--- src/rtl/ingress_credit_injector_if.sv ---
// Source-side handshake and downstream FIFO push/pop bundle for the ingress credit injector.
interface ingress_credit_injector_if #(
    parameter int NUM_REQS = 4,
    parameter int WIDTH    = 8
) ();
    logic [NUM_REQS-1:0]       src_vld;
    logic [NUM_REQS*WIDTH-1:0] src_data;
    logic [NUM_REQS-1:0]       src_rdy;
    logic [NUM_REQS-1:0]       pop;
    logic [NUM_REQS-1:0]       push;
    logic [NUM_REQS*WIDTH-1:0] flat_data_in;

    modport master (
        output src_vld, src_data, pop,
        input  src_rdy, push, flat_data_in
    );

    modport slave (
        input  src_vld, src_data, pop,
        output src_rdy, push, flat_data_in
    );
endinterface

--- src/rtl/ingress_credit_injector.sv ---
// Per-lane credit-gated packet injector into downstream FIFOs, with a one-shot
// magic-packet tag on the first lane-0 beat after arm.
module ingress_credit_injector #(
    parameter int NUM_REQS = 4,
    parameter int WIDTH    = 8,
    parameter int DEPTH    = 8,
    parameter int CNTWID   = $clog2(DEPTH + 1)
) (
    input  logic                       clk,
    input  logic                       rst,
    ingress_credit_injector_if.slave   bus,
    input  logic                       arm,
    output logic                       start,
    output logic [NUM_REQS*CNTWID-1:0] credits,
    output logic                       credit_err
);

    localparam logic [CNTWID-1:0] DEPTH_C = CNTWID'(DEPTH);
    localparam logic [CNTWID-1:0] ONE_C   = CNTWID'(1);
    localparam logic [CNTWID-1:0] ZERO_C  = CNTWID'(0);

    typedef enum logic [1:0] {
        ST_IDLE  = 2'd0,
        ST_ARMED = 2'd1,
        ST_SENT  = 2'd2
    } state_e;

    logic                       run_r;
    logic [CNTWID-1:0]          credit_r     [NUM_REQS];
    logic [CNTWID-1:0]          credit_nxt_s [NUM_REQS];
    logic [NUM_REQS-1:0]        rdy_s;
    logic [NUM_REQS-1:0]        accept_s;
    logic [NUM_REQS-1:0]        pop_s;
    logic [NUM_REQS-1:0]        ovf_s;
    logic                       arm_s;
    logic [NUM_REQS-1:0]        push_r;
    logic [NUM_REQS*WIDTH-1:0]  data_r;
    logic                       start_r;
    logic                       err_r;
    logic                       tag_s;
    logic [NUM_REQS*CNTWID-1:0] credits_s;
    state_e                     state_r;
    state_e                     state_nxt_s;

    // Reset release is taken on the first clock edge; until then no lane accepts or counts pops.
    always_ff @(posedge clk or negedge rst) begin
        if (!rst) begin
            run_r <= 1'b0;
        end else begin
            run_r <= 1'b1;
        end
    end

    // Lane readiness, accept and qualified credit return.
    always_comb begin
        for (int i = 0; i < NUM_REQS; i++) begin
            rdy_s[i]    = run_r & (credit_r[i] != ZERO_C);
            accept_s[i] = bus.src_vld[i] & rdy_s[i];
            pop_s[i]    = bus.pop[i] & run_r;
        end
        arm_s = arm & run_r;
    end

    // Next credit per lane; a pop at full credit saturates and flags overflow.
    always_comb begin
        for (int i = 0; i < NUM_REQS; i++) begin
            credit_nxt_s[i] = credit_r[i];
            ovf_s[i]        = pop_s[i] & (credit_r[i] == DEPTH_C);
            case ({accept_s[i], pop_s[i]})
                2'b10: credit_nxt_s[i] = credit_r[i] - ONE_C;
                2'b01: begin
                    if (credit_r[i] == DEPTH_C) begin
                        credit_nxt_s[i] = credit_r[i];
                    end else begin
                        credit_nxt_s[i] = credit_r[i] + ONE_C;
                    end
                end
                default: credit_nxt_s[i] = credit_r[i];
            endcase
        end
    end

    // Credit counters and sticky overflow flag.
    always_ff @(posedge clk or negedge rst) begin
        if (!rst) begin
            for (int i = 0; i < NUM_REQS; i++) begin
                credit_r[i] <= DEPTH_C;
            end
            err_r <= 1'b0;
        end else begin
            for (int i = 0; i < NUM_REQS; i++) begin
                credit_r[i] <= credit_nxt_s[i];
            end
            err_r <= err_r | (|ovf_s);
        end
    end

    // Registered push/data towards the FIFOs; data holds when a lane does not push.
    always_ff @(posedge clk or negedge rst) begin
        if (!rst) begin
            push_r  <= '0;
            data_r  <= '0;
            start_r <= 1'b0;
        end else begin
            push_r  <= accept_s;
            start_r <= tag_s;
            for (int i = 0; i < NUM_REQS; i++) begin
                if (accept_s[i]) begin
                    data_r[i*WIDTH +: WIDTH] <= bus.src_data[i*WIDTH +: WIDTH];
                end
            end
        end
    end

    // Magic-tag FSM state register.
    always_ff @(posedge clk or negedge rst) begin
        if (!rst) begin
            state_r <= ST_IDLE;
        end else begin
            state_r <= state_nxt_s;
        end
    end

    // Magic-tag FSM next state; only lane 0 can consume the arm.
    always_comb begin
        state_nxt_s = state_r;
        case (state_r)
            ST_IDLE: begin
                if (arm_s && accept_s[0]) begin
                    state_nxt_s = ST_SENT;
                end else if (arm_s) begin
                    state_nxt_s = ST_ARMED;
                end else begin
                    state_nxt_s = ST_IDLE;
                end
            end
            ST_ARMED: begin
                if (accept_s[0]) begin
                    state_nxt_s = ST_SENT;
                end else begin
                    state_nxt_s = ST_ARMED;
                end
            end
            ST_SENT: state_nxt_s = ST_SENT;
            default: state_nxt_s = ST_IDLE;
        endcase
    end

    // Magic-tag FSM output: tag the lane-0 beat being accepted this cycle.
    always_comb begin
        tag_s = 1'b0;
        case (state_r)
            ST_IDLE:  tag_s = accept_s[0] & arm_s;
            ST_ARMED: tag_s = accept_s[0];
            default:  tag_s = 1'b0;
        endcase
    end

    // Lane-ordered packing of the credit counters.
    always_comb begin
        credits_s = '0;
        for (int i = 0; i < NUM_REQS; i++) begin
            credits_s[i*CNTWID +: CNTWID] = credit_r[i];
        end
    end

    assign bus.src_rdy      = rdy_s;
    assign bus.push         = push_r;
    assign bus.flat_data_in = data_r;
    assign start            = start_r;
    assign credits          = credits_s;
    assign credit_err       = err_r;

endmodule

--- src/flat_wrapper.sv ---
// flat-port wrapper written by rule: the top's interface ports become plain ports
module ingress_credit_injector_flat 
#(
    parameter int NUM_REQS = 4,
    parameter int WIDTH    = 8,
    parameter int DEPTH    = 8,
    parameter int CNTWID   = $clog2(DEPTH + 1)
)
  (clk, rst, arm, start, credits, credit_err, bus_src_vld, bus_src_data, bus_pop, bus_src_rdy, bus_push, bus_flat_data_in);
  ingress_credit_injector_if #(.NUM_REQS(NUM_REQS), .WIDTH(WIDTH)) bus_i ();
  input  logic clk;
  input  logic rst;
  input  logic arm;
  output logic start;
  output logic [NUM_REQS*CNTWID-1:0] credits;
  output logic credit_err;
  input wire logic [$bits(bus_i.src_vld)-1:0] bus_src_vld;
  input wire logic [$bits(bus_i.src_data)-1:0] bus_src_data;
  input wire logic [$bits(bus_i.pop)-1:0] bus_pop;
  output wire logic [$bits(bus_i.src_rdy)-1:0] bus_src_rdy;
  output wire logic [$bits(bus_i.push)-1:0] bus_push;
  output wire logic [$bits(bus_i.flat_data_in)-1:0] bus_flat_data_in;
  assign bus_i.src_vld = bus_src_vld;
  assign bus_i.src_data = bus_src_data;
  assign bus_i.pop = bus_pop;
  assign bus_src_rdy = bus_i.src_rdy;
  assign bus_push = bus_i.push;
  assign bus_flat_data_in = bus_i.flat_data_in;
  ingress_credit_injector #(.NUM_REQS(NUM_REQS), .WIDTH(WIDTH), .DEPTH(DEPTH), .CNTWID(CNTWID)) u_core (.clk(clk), .rst(rst), .bus(bus_i), .arm(arm), .start(start), .credits(credits), .credit_err(credit_err));
endmodule
--- config.mk ---
export PLATFORM = asap7
export DESIGN_NAME = ingress_credit_injector_flat
export DESIGN_NICKNAME = d
export VERILOG_FILES = /design/src/rtl/ingress_credit_injector_if.sv /design/src/rtl/ingress_credit_injector.sv /design/src/flat_wrapper.sv
export SDC_FILE = /design/constraint.sdc
export NUM_CORES = 1
export LEC_CHECK = 0
export ABC_AREA = 1
export ABC_CLOCK_PERIOD_IN_PS = 460
export BUFFER_PORTS_ARGS = -buffer_cell BUFx2_ASAP7_75t_R
export CAP_MARGIN = 20
export CORE_ASPECT_RATIO = 1.75
export CORE_MARGIN = 1
export CORE_UTILIZATION = 55
export CORNER = BC
export CTS_CLUSTER_DIAMETER = 20
export CTS_CLUSTER_SIZE = 24
export DETAILED_ROUTE_END_ITERATION = 10
export HOLD_SLACK_MARGIN = 2.0
export PLACE_DENSITY = 0.81
export SLEW_MARGIN = 20
export SYNTH_ARGS = -nofsm -noshare
export SYNTH_HDL_FRONTEND = slang
export SYNTH_SLANG_ARGS = --single-unit
--- constraint.sdc ---
# times in ps, capacitances in fF
create_clock -name clk -period 460 [get_ports clk]
set_input_delay 0 -clock clk [delete_from_list [all_inputs] [get_ports clk]]
set_output_delay 0 -clock clk [all_outputs]
set_load 1 [all_outputs]
# --- Yosys cells after proc, flatten, opt, wreduce, memory -nomap -nowiden ---
# Cells that the tools add are included.
op_classes:
  n_addsub: 8
  eq_ne: 18
  n_mux: 13
  bitwise: 19
  reduce_logical: 15
op_table:
  columns: ["operator", "count"]
  rows:
  - ["one-hot mux 4 bit (2 select lines)", 4]
  - ["AND 1 bit", 18]
  - ["adder 4 x 1 -> 4 bit, second input constant", 4]
  - ["== test 4 bit, second input constant", 4]
  - ["2-to-1 mux 4 bit", 4]
  - ["nonzero test 4 bit", 4]
  - ["subtractor 4 x 1 -> 4 bit, second input constant", 4]
  - ["== test 2 x 1 -> 1 bit, second input constant", 5]
  - ["== test 2 bit, second input constant", 5]
  - ["!= test 2 bit, second input constant", 4]
  - ["AND reduction 2 bit", 4]
  - ["nonzero test 2 bit", 4]
  - ["one-hot mux 2 bit (3 select lines)", 1]
  - ["2-to-1 mux 2 bit", 2]
  - ["OR reduction 4 bit", 1]
  - ["logical NOT 2 bit", 1]
  - ["one-hot mux 1 bit (2 select lines)", 1]
  - ["logical AND 1 bit", 1]
  - ["2-to-1 mux 1 bit", 1]
  - ["OR 1 bit", 1]
totals:
  ff_bits: 57
  in_bits: 43
  output_inout_bits: 58

# --- Depth between registers and ports, before layout ---
# Gate-level depths: netlist of run 1.
logic_depth:
  word_depth: 6
  ltp_mapped: 9
  mapped_depth_nobuf: 8

# --- Worst setup path after synthesis of run 1 ---
# Ideal clock, no wire load.
synth_timing:
  path_kind: "register -> register"
  startpoint: "reg u_core.run_r"
  endpoint: "reg u_core.credit_r, in the netlist u_core.credits[2]"
  setup_time_ps: 14.7
  arrival_time_ps: 196.7
  required_ps: 445.3
  setup_slack_ps: 248.6
  path_stages_with_launch: 9
  n_path_buf: 1
  synth_period_minus_slack_ps: 211.4
  path_cell_list: "DFFASRHQNx1 > BUFx12f > INVx8 > AND2x4 > OAI21x1 > FAx1 > XNOR2x1 > NAND2x1 > XOR2x2"
synth_via:
  elab_chain_len: 5
synth_lines:
  columns: ["element", "line_no", "rtl"]
  rows:
  - ["start: declaration", "ingress_credit_injector.sv:28", "logic run_r;"]
  - ["start signal: assignment", "ingress_credit_injector.sv:48", "run_r <= 1'b0;"]
  - ["start signal: assignment", "ingress_credit_injector.sv:50", "run_r <= 1'b1;"]
  - ["AND 1 bit", "ingress_credit_injector.sv:57", "rdy_s[i] = run_r & (credit_r[i] != ZERO_C);"]
  - ["AND 1 bit", "ingress_credit_injector.sv:58", "accept_s[i] = bus.src_vld[i] & rdy_s[i];"]
  - ["== test 2 x 1 -> 1 bit or == test 2 bit (tied branches)", "ingress_credit_injector.sv:69", "case ({accept_s[i], pop_s[i]})"]
  - ["!= test 2 bit (no line) or nonzero test 2 bit (tied branches)", null, null]
  - ["AND reduction 2 bit (no line)", null, null]
  - ["end signal: indexed assignment", "ingress_credit_injector.sv:92", "credit_r[i] <= credit_nxt_s[i];"]
  - ["end: declaration", "ingress_credit_injector.sv:29", "logic [CNTWID-1:0] credit_r [NUM_REQS];"]
# Several ways; a longest one is shown, not always the timed one.
# A chain may end at the register's enable or synchronous reset.

# --- Worst setup path after layout of run 1 ---
layout_timing:
  startpoint: "reg u_core.run_r"
  endpoint: "reg u_core.credit_r, in the netlist u_core.credits[0]"
# Same word-level chain as after synthesis.

==> flow_metrics.tcl, run 1 <==
set metrics [dict create \
    swShare_pct 37.7 \
    synthCells 337 \
    setup_ws_ps 213 \
    dieArea_um2 126 \
    final-hold-violation-count 0 \
    fin_skew_ps 2.56 \
    critPathArrivalTime_ps 278 \
    seqPwrFrac_pct 34.2 \
    m2_length_um 319 \
    post-place-ws_ps 217 \
    hp-start "bus_src_data[25]" \
    final-max-slew-violation-count 0 \
    status "complete, no violations" \
    syn_to_final_growth_pct 48.5 \
    viasPerCell 5.51 \
    peakVddDrop_uv 2920 \
    first_global_vias 3950 \
    reg2reg_depth 5 \
    combPwrFrac_pct 49.7 \
    routabilityCongestion 0.569 \
    critPathLaunchType "flip-flop" \
    maxCapViolCount 0 \
    start_util_pct 56.6 \
    rr_startpoint "u_core.run_r$_DFF_PN0_" \
    tritoncts "built" \
    syn-cell-area_um2 46.1 \
    grt_overflow 0 \
    hp-class "in -> reg" \
    setup_viol 0 \
    fin_cells 712 \
    boundaryPins 101 \
    p_int_uw 621 \
    power.leakage_nw 32.3 \
    period_minus_slack_ps 247 \
    grt_pass1_wl_mm 1.75 \
    drt_pass1_iterations 3 \
    pwr-share-clk_pct 16.1 \
    cts-resized-gates 0 \
    core-area_um2 81.5 \
    antenna_cells 0 \
    h-tree-depth 3 \
    die_x_um 8.92 \
    clk_path_buf_depth 2 \
    hold_depth 5 \
    drive_above_1_share_pct 42.1 \
    dp_hpwl_um 695 \
    syn-mean-instance-area_um2 0.137 \
    via_count 3922 \
    post-route-period-util_pct 53.6 \
    dr_wl_m4_um 95 \
    wl_mm 1.05 \
    seq_area_frac_synth_pct 46.9 \
    worst_pin_slew_ps 211 \
    nFillCells 349 \
    hold_ws_ps 3.53 \
    clk_pin_slew_worst_paths_ps 15 \
    slew_headroom_pct 34.1 \
    whs_endpoint "u_core.bus.flat_data_in[25]$_DFFE_PN0P_" \
    grt_max_degree 58 \
    rrSetupSlack_ps 213 \
    r2r-end "u_core.credits[0]$_DFFE_PN0P_" \
    end_kind "flip-flop" \
    clock_latency_ps 45 \
    cp_max_fo 13 \
    power_density_nw_per_um2 14600 \
    nets 668 \
    grt_setup_unrepaired "no" \
    yosys_register_bits 57 \
    ant_nets 0 \
    tns_ps 0 \
    worstSetupPathType "reg -> reg" \
    die_y_um 14.1 \
    ys_warn_count 1 \
    grtUsageTotal_pct 10.9 \
    cts_made_buffers 9 \
    clock-sinks 57 \
    dp_cells 576 \
    port_buffers 100 \
    fmax_mhz 4050 \
    wl_per_cell_um 1.47 \
    drc 0 \
    p_sw_uw 375 \
    drt_iter0_markers 64 \
    cp.required_ps 491 \
    row_count 44 \
    cts_root_buf "BUFx4" \
    ys_types 28 \
    wl_m3_um 580 \
    power.total_uw 996 \
]
## routing by layer
| metal | share of wire, % | global-route usage, % |
|---|---|---|
| M5 | 4.9 | 3.96 |
| M6 | 0 | 0 |
| M3 | 55 | 24.8 |
| M2 | 30 | 19.9 |
| M4 | 9.1 | 4.17 |
| M7 | 0 | 0 |
## worst max-delay path by stage
stage                            from                            end  slack [ps]
2_1_floorplan  u_core.run_r$_DFF_PN0_  u_core.credits[2]$_DFFE_PN0P_         249
3_3_place_gp   u_core.run_r$_DFF_PN0_  u_core.credits[2]$_DFFE_PN0P_         219
3_5_place_dp   u_core.run_r$_DFF_PN0_  u_core.credits[6]$_DFFE_PN0P_         217
4_1_cts        u_core.run_r$_DFF_PN0_  u_core.credits[2]$_DFFE_PN0P_         215
5_1_grt        u_core.run_r$_DFF_PN0_  u_core.credits[0]$_DFFE_PN0P_         207
6_report       u_core.run_r$_DFF_PN0_  u_core.credits[0]$_DFFE_PN0P_         213
## flip-flops by register name, summed over array words and instances (netlist names)
signal and flops:
u_core.bus.flat_data_in 32, u_core.bus.push 4, u_core.credit_err 1, u_core.credits 16, u_core.run_r 1, u_core.start 1, u_core.state_r 2
## placed cells by master, fill, tap and decap left out, drive strengths merged
cell / count
XOR2: 8
AOI21: 13
OR4: 1
OR3: 4
OAI22: 1
TIEHI: 58
NAND2: 26
NOR3: 5
FA: 4
AO21: 39
AND3: 14
BUF: 235
INV: 78
AND2: 6
OAI21: 15
DFFASRHQN: 57
XNOR2: 4
NOR2: 56
## cell families (layout without fill, tap and decap cells)
family	Yosys count	after routing	share of synthesized area, %
AOI/OAI and AO/OA	68	68	14.9
xor gates and xnor gates	12	12	4.27
adders and majority gates	4	4	1.77
buffers and inverters	83	313	8.98
DFF	57	57	46.9
other	1	58	0.0949
and+or+nand+nor	112	112	23.1
## stage by stage
| step | util (%) | area [µm²] |
|---|---|---|
| detailed placement | 70.9 | 57.8 |
| CTS | 83.8 | 68.2 |
| finish | 84.0 | 68.5 |
| global placement | 70.9 | 57.8 |
| global route | 84.0 | 68.5 |
| floorplan | - | 48.6 |
## critical path: stages (launching register included)
cell	delay, ps
DFFASRHQNx1	81
AOI21x1	53
NAND2x2	35
NOR2x1	20
NOR2x2	17
XOR2x2	26
## power by group through the flow
stage | Combinational [mW] | Sequential, mW | Clock (mW)
after floorplan | 0.326 | 0.334 | 0
after global placement | 0.431 | 0.342 | 0
after detailed placement | 0.435 | 0.344 | 0
after CTS | 0.492 | 0.340 | 0.161
after global routing | 0.520 | 0.346 | 0.167
final | 0.495 | 0.341 | 0.160
## synth_stat cells (all sizes together)
cell / instances / area share [%]
NOR3: 5 / 1.7
DFFASRHQN: 57 / 47
TIEHI: 1 / 0.095
AO21: 39 / 7.5
XNOR2: 4 / 1.4
AOI21: 13 / 3.3
OR3: 4 / 0.76
OAI21: 15 / 3.8
BUF: 6 / 1.4
AND2: 6 / 1.3
OR4: 1 / 0.22
FA: 4 / 1.8
INV: 77 / 7.6
NOR2: 56 / 11
XOR2: 8 / 2.8
AND3: 14 / 2.7
OAI22: 1 / 0.32
NAND2: 26 / 5.1
## final cells by class
cell class                 count  area (µm²)  share of cell area [%]
clock inverter                 1      0.0875                   0.128
clock buffer                  13        1.69                    2.47
inverter                      77        3.48                    5.09
sequential                    57        21.6                    31.6
tap                           88        2.57                    3.75
multi-input combinational    196        20.3                    29.6
timing repair buffer         222        16.2                    23.6
tie                           58        2.54                    3.71
## timing repair
action                    4_1_cts  5_1_grt
setup buffers                   0        0
hold endpoints to repair       83        5
hold buffers                  119        3
No activity file was read; power rests on OpenSTA's default activity.
==> run 2: changes to the inputs <==
--- a/config.mk
+++ b/config.mk
@@ -6,18 +6,18 @@
 export NUM_CORES = 1
 export LEC_CHECK = 0
 export ABC_AREA = 1
-export ABC_CLOCK_PERIOD_IN_PS = 460
+export ABC_CLOCK_PERIOD_IN_PS = 200
 export BUFFER_PORTS_ARGS = -buffer_cell BUFx2_ASAP7_75t_R
 export CAP_MARGIN = 20
 export CORE_ASPECT_RATIO = 1.75
 export CORE_MARGIN = 1
-export CORE_UTILIZATION = 55
+export CORE_UTILIZATION = 48
 export CORNER = BC
 export CTS_CLUSTER_DIAMETER = 20
 export CTS_CLUSTER_SIZE = 24
 export DETAILED_ROUTE_END_ITERATION = 10
 export HOLD_SLACK_MARGIN = 2.0
-export PLACE_DENSITY = 0.81
+export PLACE_DENSITY = 0.75
 export SLEW_MARGIN = 20
 export SYNTH_ARGS = -nofsm -noshare
 export SYNTH_HDL_FRONTEND = slang
==> constraint.sdc (replaced) <==
# times in ps, capacitances in fF
create_clock -name clk -period 200 [get_ports clk]
set_input_delay 0 -clock clk [delete_from_list [all_inputs] [get_ports clk]]
set_output_delay 0 -clock clk [all_outputs]
set_load 1 [all_outputs]
==> run 2 against run 1 <==
Effect of this change:
- setup slack got worse by 210 ps
- flip-flop and latch count unchanged
- combinational power increased to 2.6 times the previous value
- register-to-register slack got worse by 210 ps
- first-iteration DRC count decreased by 44%
- global-route usage decreased by 0.72 points
- utilization decreased by 7.9 points
- non-clock buffer count increased by 29
==> flow_metrics.tcl, run 2 (same netlist as run 1, synthesis figures left out) <==
set metrics [dict create \
    dp_hpwl_um 768 \
    period_minus_slack_ps 197 \
    final_common_cell "BUFx2" \
    drc 0 \
    cp.required_ps 231 \
    post-place-ws_ps 3.40 \
    power_density_nw_per_um2 32800 \
    port_buffers 100 \
    worst_pin_slew_ps 75.6 \
    final-hold-violation-count 0 \
    dp_cells 610 \
    slew_headroom_pct 76.4 \
    hold_ws_ps 2.95 \
    setup_viol 0 \
    dpl_cell_area_um2 60.5 \
    p_sw_uw 872 \
    nets 697 \
    power.total_mw 2.32 \
    start_util_pct 49.5 \
    r2r-end "u_core.credits[14]$_DFFE_PN0P_" \
    fin_cells 746 \
    power.leakage_nw 34.3 \
    cp-startpoint "u_core.run_r$_DFF_PN0_" \
    maxCapViolCount 0 \
    fin_skew_ps 3.17 \
    cts_made_buffers 9 \
    rr_startpoint "u_core.run_r$_DFF_PN0_" \
    drt_pass1_iterations 4 \
    swShare_pct 37.5 \
    wl_mm 1.11 \
    grt_max_degree 21 \
    critPathMostFrequentCell "OAI21x1" \
    routabilityCongestion 0.555 \
    post-route-period-util_pct 98.5 \
    fin_area_um2 71.0 \
    syn_to_final_growth_pct 54.0 \
    end_kind "flip-flop" \
    largest_reg_flops 32 \
    worstPathCellList "BUFx6f, INVx8, OAI21x1, OAI21x1, BUFx3, OAI21x1, NAND2x1, XOR2x1" \
    cp_max_fo 6 \
    critPathArrivalTime_ps 228 \
    cp_slowest_cell "DFFASRHQNx1" \
    combPwrFrac_pct 54.6 \
    hp-start "arm" \
    tritoncts "built" \
    pwr-share-clk_pct 13.7 \
    clock-sinks 57 \
    via_count 4008 \
    slowest_delay_ps 47 \
    whs_endpoint "u_core.start$_DFF_PN0_" \
    final-max-slew-violation-count 0 \
    cts_root_buf "BUFx4" \
    ant_nets 0 \
    worstSetupPathType "reg -> reg" \
    layout_common_cells "BUFx2 (221), INVx1 (75), TIEHIx1 (58)" \
    setup_ws_ps 3.00 \
    wl_per_cell_um 1.48 \
    dieArea_um2 141 \
    viasPerCell 5.37 \
    hold_depth 5 \
    drive_above_1_share_pct 44.6 \
    h-tree-depth 3 \
    die_x_um 9.41 \
    row_count 47 \
    rrSetupSlack_ps 3 \
    status "complete, no violations" \
    grtUsageTotal_pct 10.2 \
    clock_latency_ps 45 \
    clk_pin_slew_worst_paths_ps 14 \
    clk_path_buf_depth 2 \
    p_int_mw 1.45 \
    core-area_um2 93.2 \
    boundaryPins 101 \
    fmax_mhz 5080 \
    peakVddDrop_uv 8060 \
    antenna_cells 0 \
    grt_setup_unrepaired "yes" \
    grt_overflow 0 \
    grt_pass1_wl_mm 1.83 \
    drt_iter0_markers 36 \
    critPathLaunchType "flip-flop" \
    hp-class "in -> reg" \
    reg2reg_depth 8 \
    seqPwrFrac_pct 31.7 \
    die_y_um 15.0 \
    first_global_vias 4145 \
]
[run 2: cell count changes in the layout (fill, tap and decap cells not counted)]
cell and change:
BUFx3 +31, BUFx12 -2, BUFx2 -2, BUFx6f +1, BUFx8 +1, INVx4 -1
[run 2: metrics by stage]
| stage | util, % | TNS (ps) |
|---|---|---|
| 2_1_floorplan | - | -23.9 |
| 3_3_place_gp | 64.9 | 0 |
| 3_5_place_dp | 64.9 | 0 |
| 4_1_cts | 75.8 | 0 |
| 5_1_grt | 76.1 | -3.01 |
| 6_report | 76.1 | 0 |
[run 2: per-layer routing]
metal  vias to the layer above  wire length [µm]  track usage (%)  part of all wire [%]
M5                           0                66             4.71                   6.0
M7                           -                 0                0                     0
M6                           0                 0                0                     0
M4                          67                89             3.01                   8.0
M1                        1577                 -                -                     -
M2                        2143               317             17.1                    29
M3                         221               633             24.2                    57
[run 2: cell type report]
type | instances | area [µm²]
multi-input cells | 196 | 20.3
fillers | 466 | 22.2
tie cells | 58 | 2.54
repair buffers | 251 | 18.8
well taps | 94 | 2.74
inverters | 77 | 3.48
flip-flops and latches | 57 | 21.6
clock buffers | 13 | 1.47
[run 2: worst max path at each step]
stage | end | slack, ps
final | u_core.credits[14]$_DFFE_PN0P_ | 3
after global placement | u_core.credits[10]$_DFFE_PN0P_ | 7
after CTS | u_core.credits[14]$_DFFE_PN0P_ | 1
after detailed placement | u_core.credits[14]$_DFFE_PN0P_ | 3
after global routing | u_core.credits[14]$_DFFE_PN0P_ | -3
after floorplan | u_core.credits[2]$_DFFE_PN0P_ | -7
[run 2: power by group through the flow]
stage | combinational (mW) | sequential (mW) | clock (mW)
final | 1.27 | 0.736 | 0.318
after global routing | 1.33 | 0.745 | 0.335
after CTS | 1.26 | 0.735 | 0.320
after detailed placement | 1.14 | 0.744 | 0
after global placement | 1.13 | 0.739 | 0
after floorplan | 0.747 | 0.768 | 0
[run 2: timing repair]
action | CTS | global route
endpoints found under the setup margin | 0 | 7
setup buffers | 0 | 4
hold buffers | 119 | 0
resized for setup | 0 | 0
endpoints found under the hold margin | 70 | 0
[run 2: critical path: cells and delay by family, from the launching register on]
family / cells / cell delay, ps
DFF: 1 / 47
buffers and inverters: 3 / 50
AOI/OAI and AO/OA: 3 / 49
xor gates and xnor gates: 1 / 18
and+or+nand+nor: 1 / 17
==> run 3: changes to the inputs <==
--- a/config.mk
+++ b/config.mk
@@ -5,7 +5,6 @@
 export SDC_FILE = /design/constraint.sdc
 export NUM_CORES = 1
 export LEC_CHECK = 0
-export ABC_AREA = 1
 export ABC_CLOCK_PERIOD_IN_PS = 200
 export BUFFER_PORTS_ARGS = -buffer_cell BUFx2_ASAP7_75t_R
 export CAP_MARGIN = 20
==> run 3 against run 2 <==
Effect of this change:
- clock skew is 0.076 ps higher
- the run now ends with setup timing unresolved
- cell area is 1.8% lower
- sequential power decreased by 13%
- critical endpoint is now u_core.credits[10]$_DFFE_PN0P_
- die area shrank 1.5%
- largest power group unchanged
- utilization decreased by 0.81 points
- synthesized cell count decreased by 5.9%
- cell count down 3.2%
==> flow_metrics.tcl, run 3 <==
set metrics [dict create \
    status "finished, violations left" \
    violations "setup timing" \
    regArea_um2 21.6 \
    grt_overflow 0 \
    use_m4_pct 3.04 \
    start_util_pct 48.9 \
    critPathBufInv 2 \
    h-tree-depth 3 \
    die_y_um 14.8 \
    final_common_cell "BUFx2" \
    worstSetupPathType "reg -> reg" \
    post-route-util_pct 75.3 \
    fin_skew_ps 3.24 \
    critPathArrivalTime_ps 262 \
    crit_family "simple AND/OR/NAND/NOR gates" \
    viasPerCell 5.63 \
    cp-startpoint "u_core.credits[9]$_DFFE_PN0P_" \
    dieArea_um2 139 \
    wl_mm 1.13 \
    drt_iter0_markers 60 \
    drc 0 \
    clock-sinks 57 \
    rr_startpoint "u_core.credits[9]$_DFFE_PN0P_" \
    setup_viol 4 \
    clock_latency_ps 46 \
    cp_slowest_cell "DFFASRHQNx1" \
    yosysTopAreaCellShare_pct 47.8 \
    cp.required_ps 232 \
    boundaryPins 101 \
    syn-cell-area_um2 45.2 \
    antenna_cells 0 \
    clk_path_buf_depth 2 \
    power.leakage_nw 36.0 \
    drt_pass1_iterations 4 \
    maxCapViolCount 0 \
    grt_max_degree 31 \
    worst-path-stages 9 \
    drive_above_1_share_pct 55.1 \
    syn-mean-instance-area_um2 0.143 \
    fmax_mhz 4350 \
    synth_largest_area_cell "DFFASRHQNx1" \
    period_minus_slack_ps 230 \
    port_buffers 100 \
    worstPathCellList "AND4x1, OR3x1, INVx4, OR3x1, FAx1, INVx1, OR5x1, AND3x1, XNOR2x2" \
    nFillCells 466 \
    cp_max_fo 3 \
    final-hold-violation-count 0 \
    critPathLaunchType "flip-flop" \
    die_x_um 9.34 \
    post-route-period-util_pct 115 \
    row_count 47 \
    first_global_vias 4015 \
    slowest_delay_ps 43 \
    peakVddDrop_uv 7700 \
    dp_hpwl_um 780 \
    critPathMostFrequentCell "OR3x1" \
    cts_made_buffers 9 \
    async_flop_share_pct 100 \
    end_kind "flip-flop" \
    hp-class "in -> async" \
    ys_types 37 \
    syn_to_final_growth_pct 54.0 \
    ant_nets 0 \
    ys.flop_type "DFFASRHQNx1" \
    grt.m2_usage_pct 18.7 \
    tritoncts "built" \
    grt_pass1_wl_mm 1.83 \
    hold_ws_ps 2.14 \
    cts_root_buf "BUFx4" \
    worst_pin_slew_ps 102 \
    synth_common_cells "INVx1 (71), DFFASRHQNx1 (57), AND2x2 (24)" \
    grt_util_m3_pct 23.9 \
    synthCells 317 \
    largest_reg_flops 32 \
    seq_area_frac_synth_pct 47.8 \
    nets 671 \
    routabilityCongestion 0.542 \
    slew_headroom_pct 68.3 \
    wl_per_cell_um 1.56 \
    ys_top_cells_by_area "DFFASRHQNx1 (48%), INVx1 (6.9%), AND2x2 (4.6%)" \
    grt_setup_unrepaired "yes" \
    clk_pin_slew_worst_paths_ps 15 \
    grtUsageTotal_pct 10.4 \
    final-max-slew-violation-count 0 \
    core-area_um2 92.5 \
    ys_warn_count 1 \
    reg2reg_depth 9 \
    layout_common_cells "BUFx2 (217), INVx1 (69), TIEHIx1 (58)" \
    power_density_nw_per_um2 29900 \
    via_count 4063 \
    grt_busiest_layer "M3" \
    multi_input_area_um2 18.4 \
    synth.most_common_cell "INVx1" \
    yosys_register_bits 57 \
    setup_ws_ps -30.1 \
]
run 3: kinds of logic (layout without fill, tap and decap cells):
logic type | count (synthesis) | after routing | share of synthesized area [%]
AND/OR/NAND/NOR | 100 | 100 | 22.3
other | 1 | 58 | 0.0967
adder cells (fa/ha/maj) | 4 | 4 | 1.80
flip-flops | 57 | 57 | 47.8
XOR/XNOR | 8 | 8 | 2.90
AO/OA/AOI/OAI | 58 | 58 | 13.6
buffers and inverters | 89 | 343 | 11.5
run 3: power by group:
group | internal, mW | total, mW | switching, mW | leakage (nW)
Combinational | 0.570 | 1.06 | 0.494 | 27.9
Sequential | 0.579 | 0.638 | 0.0596 | 6.52
Clock | 0.227 | 0.379 | 0.152 | 1.54
run 3: routing by layer:
metal  share of wire, %  routed length [µm]
M7                    0                   0
M6                    0                   0
M5                  5.0                  56
M4                  7.8                  88
M3                   57                 640
M2                   30                 340
run 3: layout make-up:
type,count,area share [%]
clock buffer,14,2.59
timing repair buffer,252,27.2
tap,94,3.93
clock inverter,1,0.105
tie,58,3.64
sequential,57,31.0
multi-input combinational,170,26.4
inverter,75,5.06
timing repair inverter,1,0.0837
run 3: repair_timing:
item / CTS / global route
resized for setup: 2 / 2
setup buffers: 2 / 0
pin swaps: 5 / 4
hold buffers: 108 / 8
setup endpoints to repair: 5 / 5
endpoints found under the hold margin: 85 / 8
cloned: 0 / 1
run 3: path summary, 6_finish.rpt:
check	end	slack [ps]
min in group clk	u_core.bus.flat_data_in[20]$_DFFE_PN0P_	3
min	u_core.credits[14]$_DFFE_PN0P_	2
max	u_core.credits[10]$_DFFE_PN0P_	-30
min reg2reg	u_core.state_r[0]$_DFF_PN0_	46
max reg2reg	u_core.credits[10]$_DFFE_PN0P_	-30
max in group asynchronous	u_core.bus.flat_data_in[22]$_DFFE_PN0P_	153
run 3: worst register-to-register path: stages (launching register included):
cell	delay (ps)
DFFASRHQNx1	43
AND4x1	27
OR3x1	20
INVx4	6
OR3x1	22
FAx1	23
INVx1	9
OR5x1	30
AND3x1	14
XNOR2x2	21
run 3: stage by stage:
step	cell area, µm²	setup WS [ps]	instances	setup TNS [ps]	power (mW)
5_1_grt	69.7	-36.2	722	-116	2.16
4_1_cts	69.0	-28.1	713	-89.2	2.08
6_report	69.7	-30.1	722	-91.3	2.08
3_5_place_dp	59.0	-30.6	588	-95.6	1.62
2_1_floorplan	47.8	-65.6	374	-223	1.30
3_3_place_gp	59.0	-27.7	588	-81.8	1.61
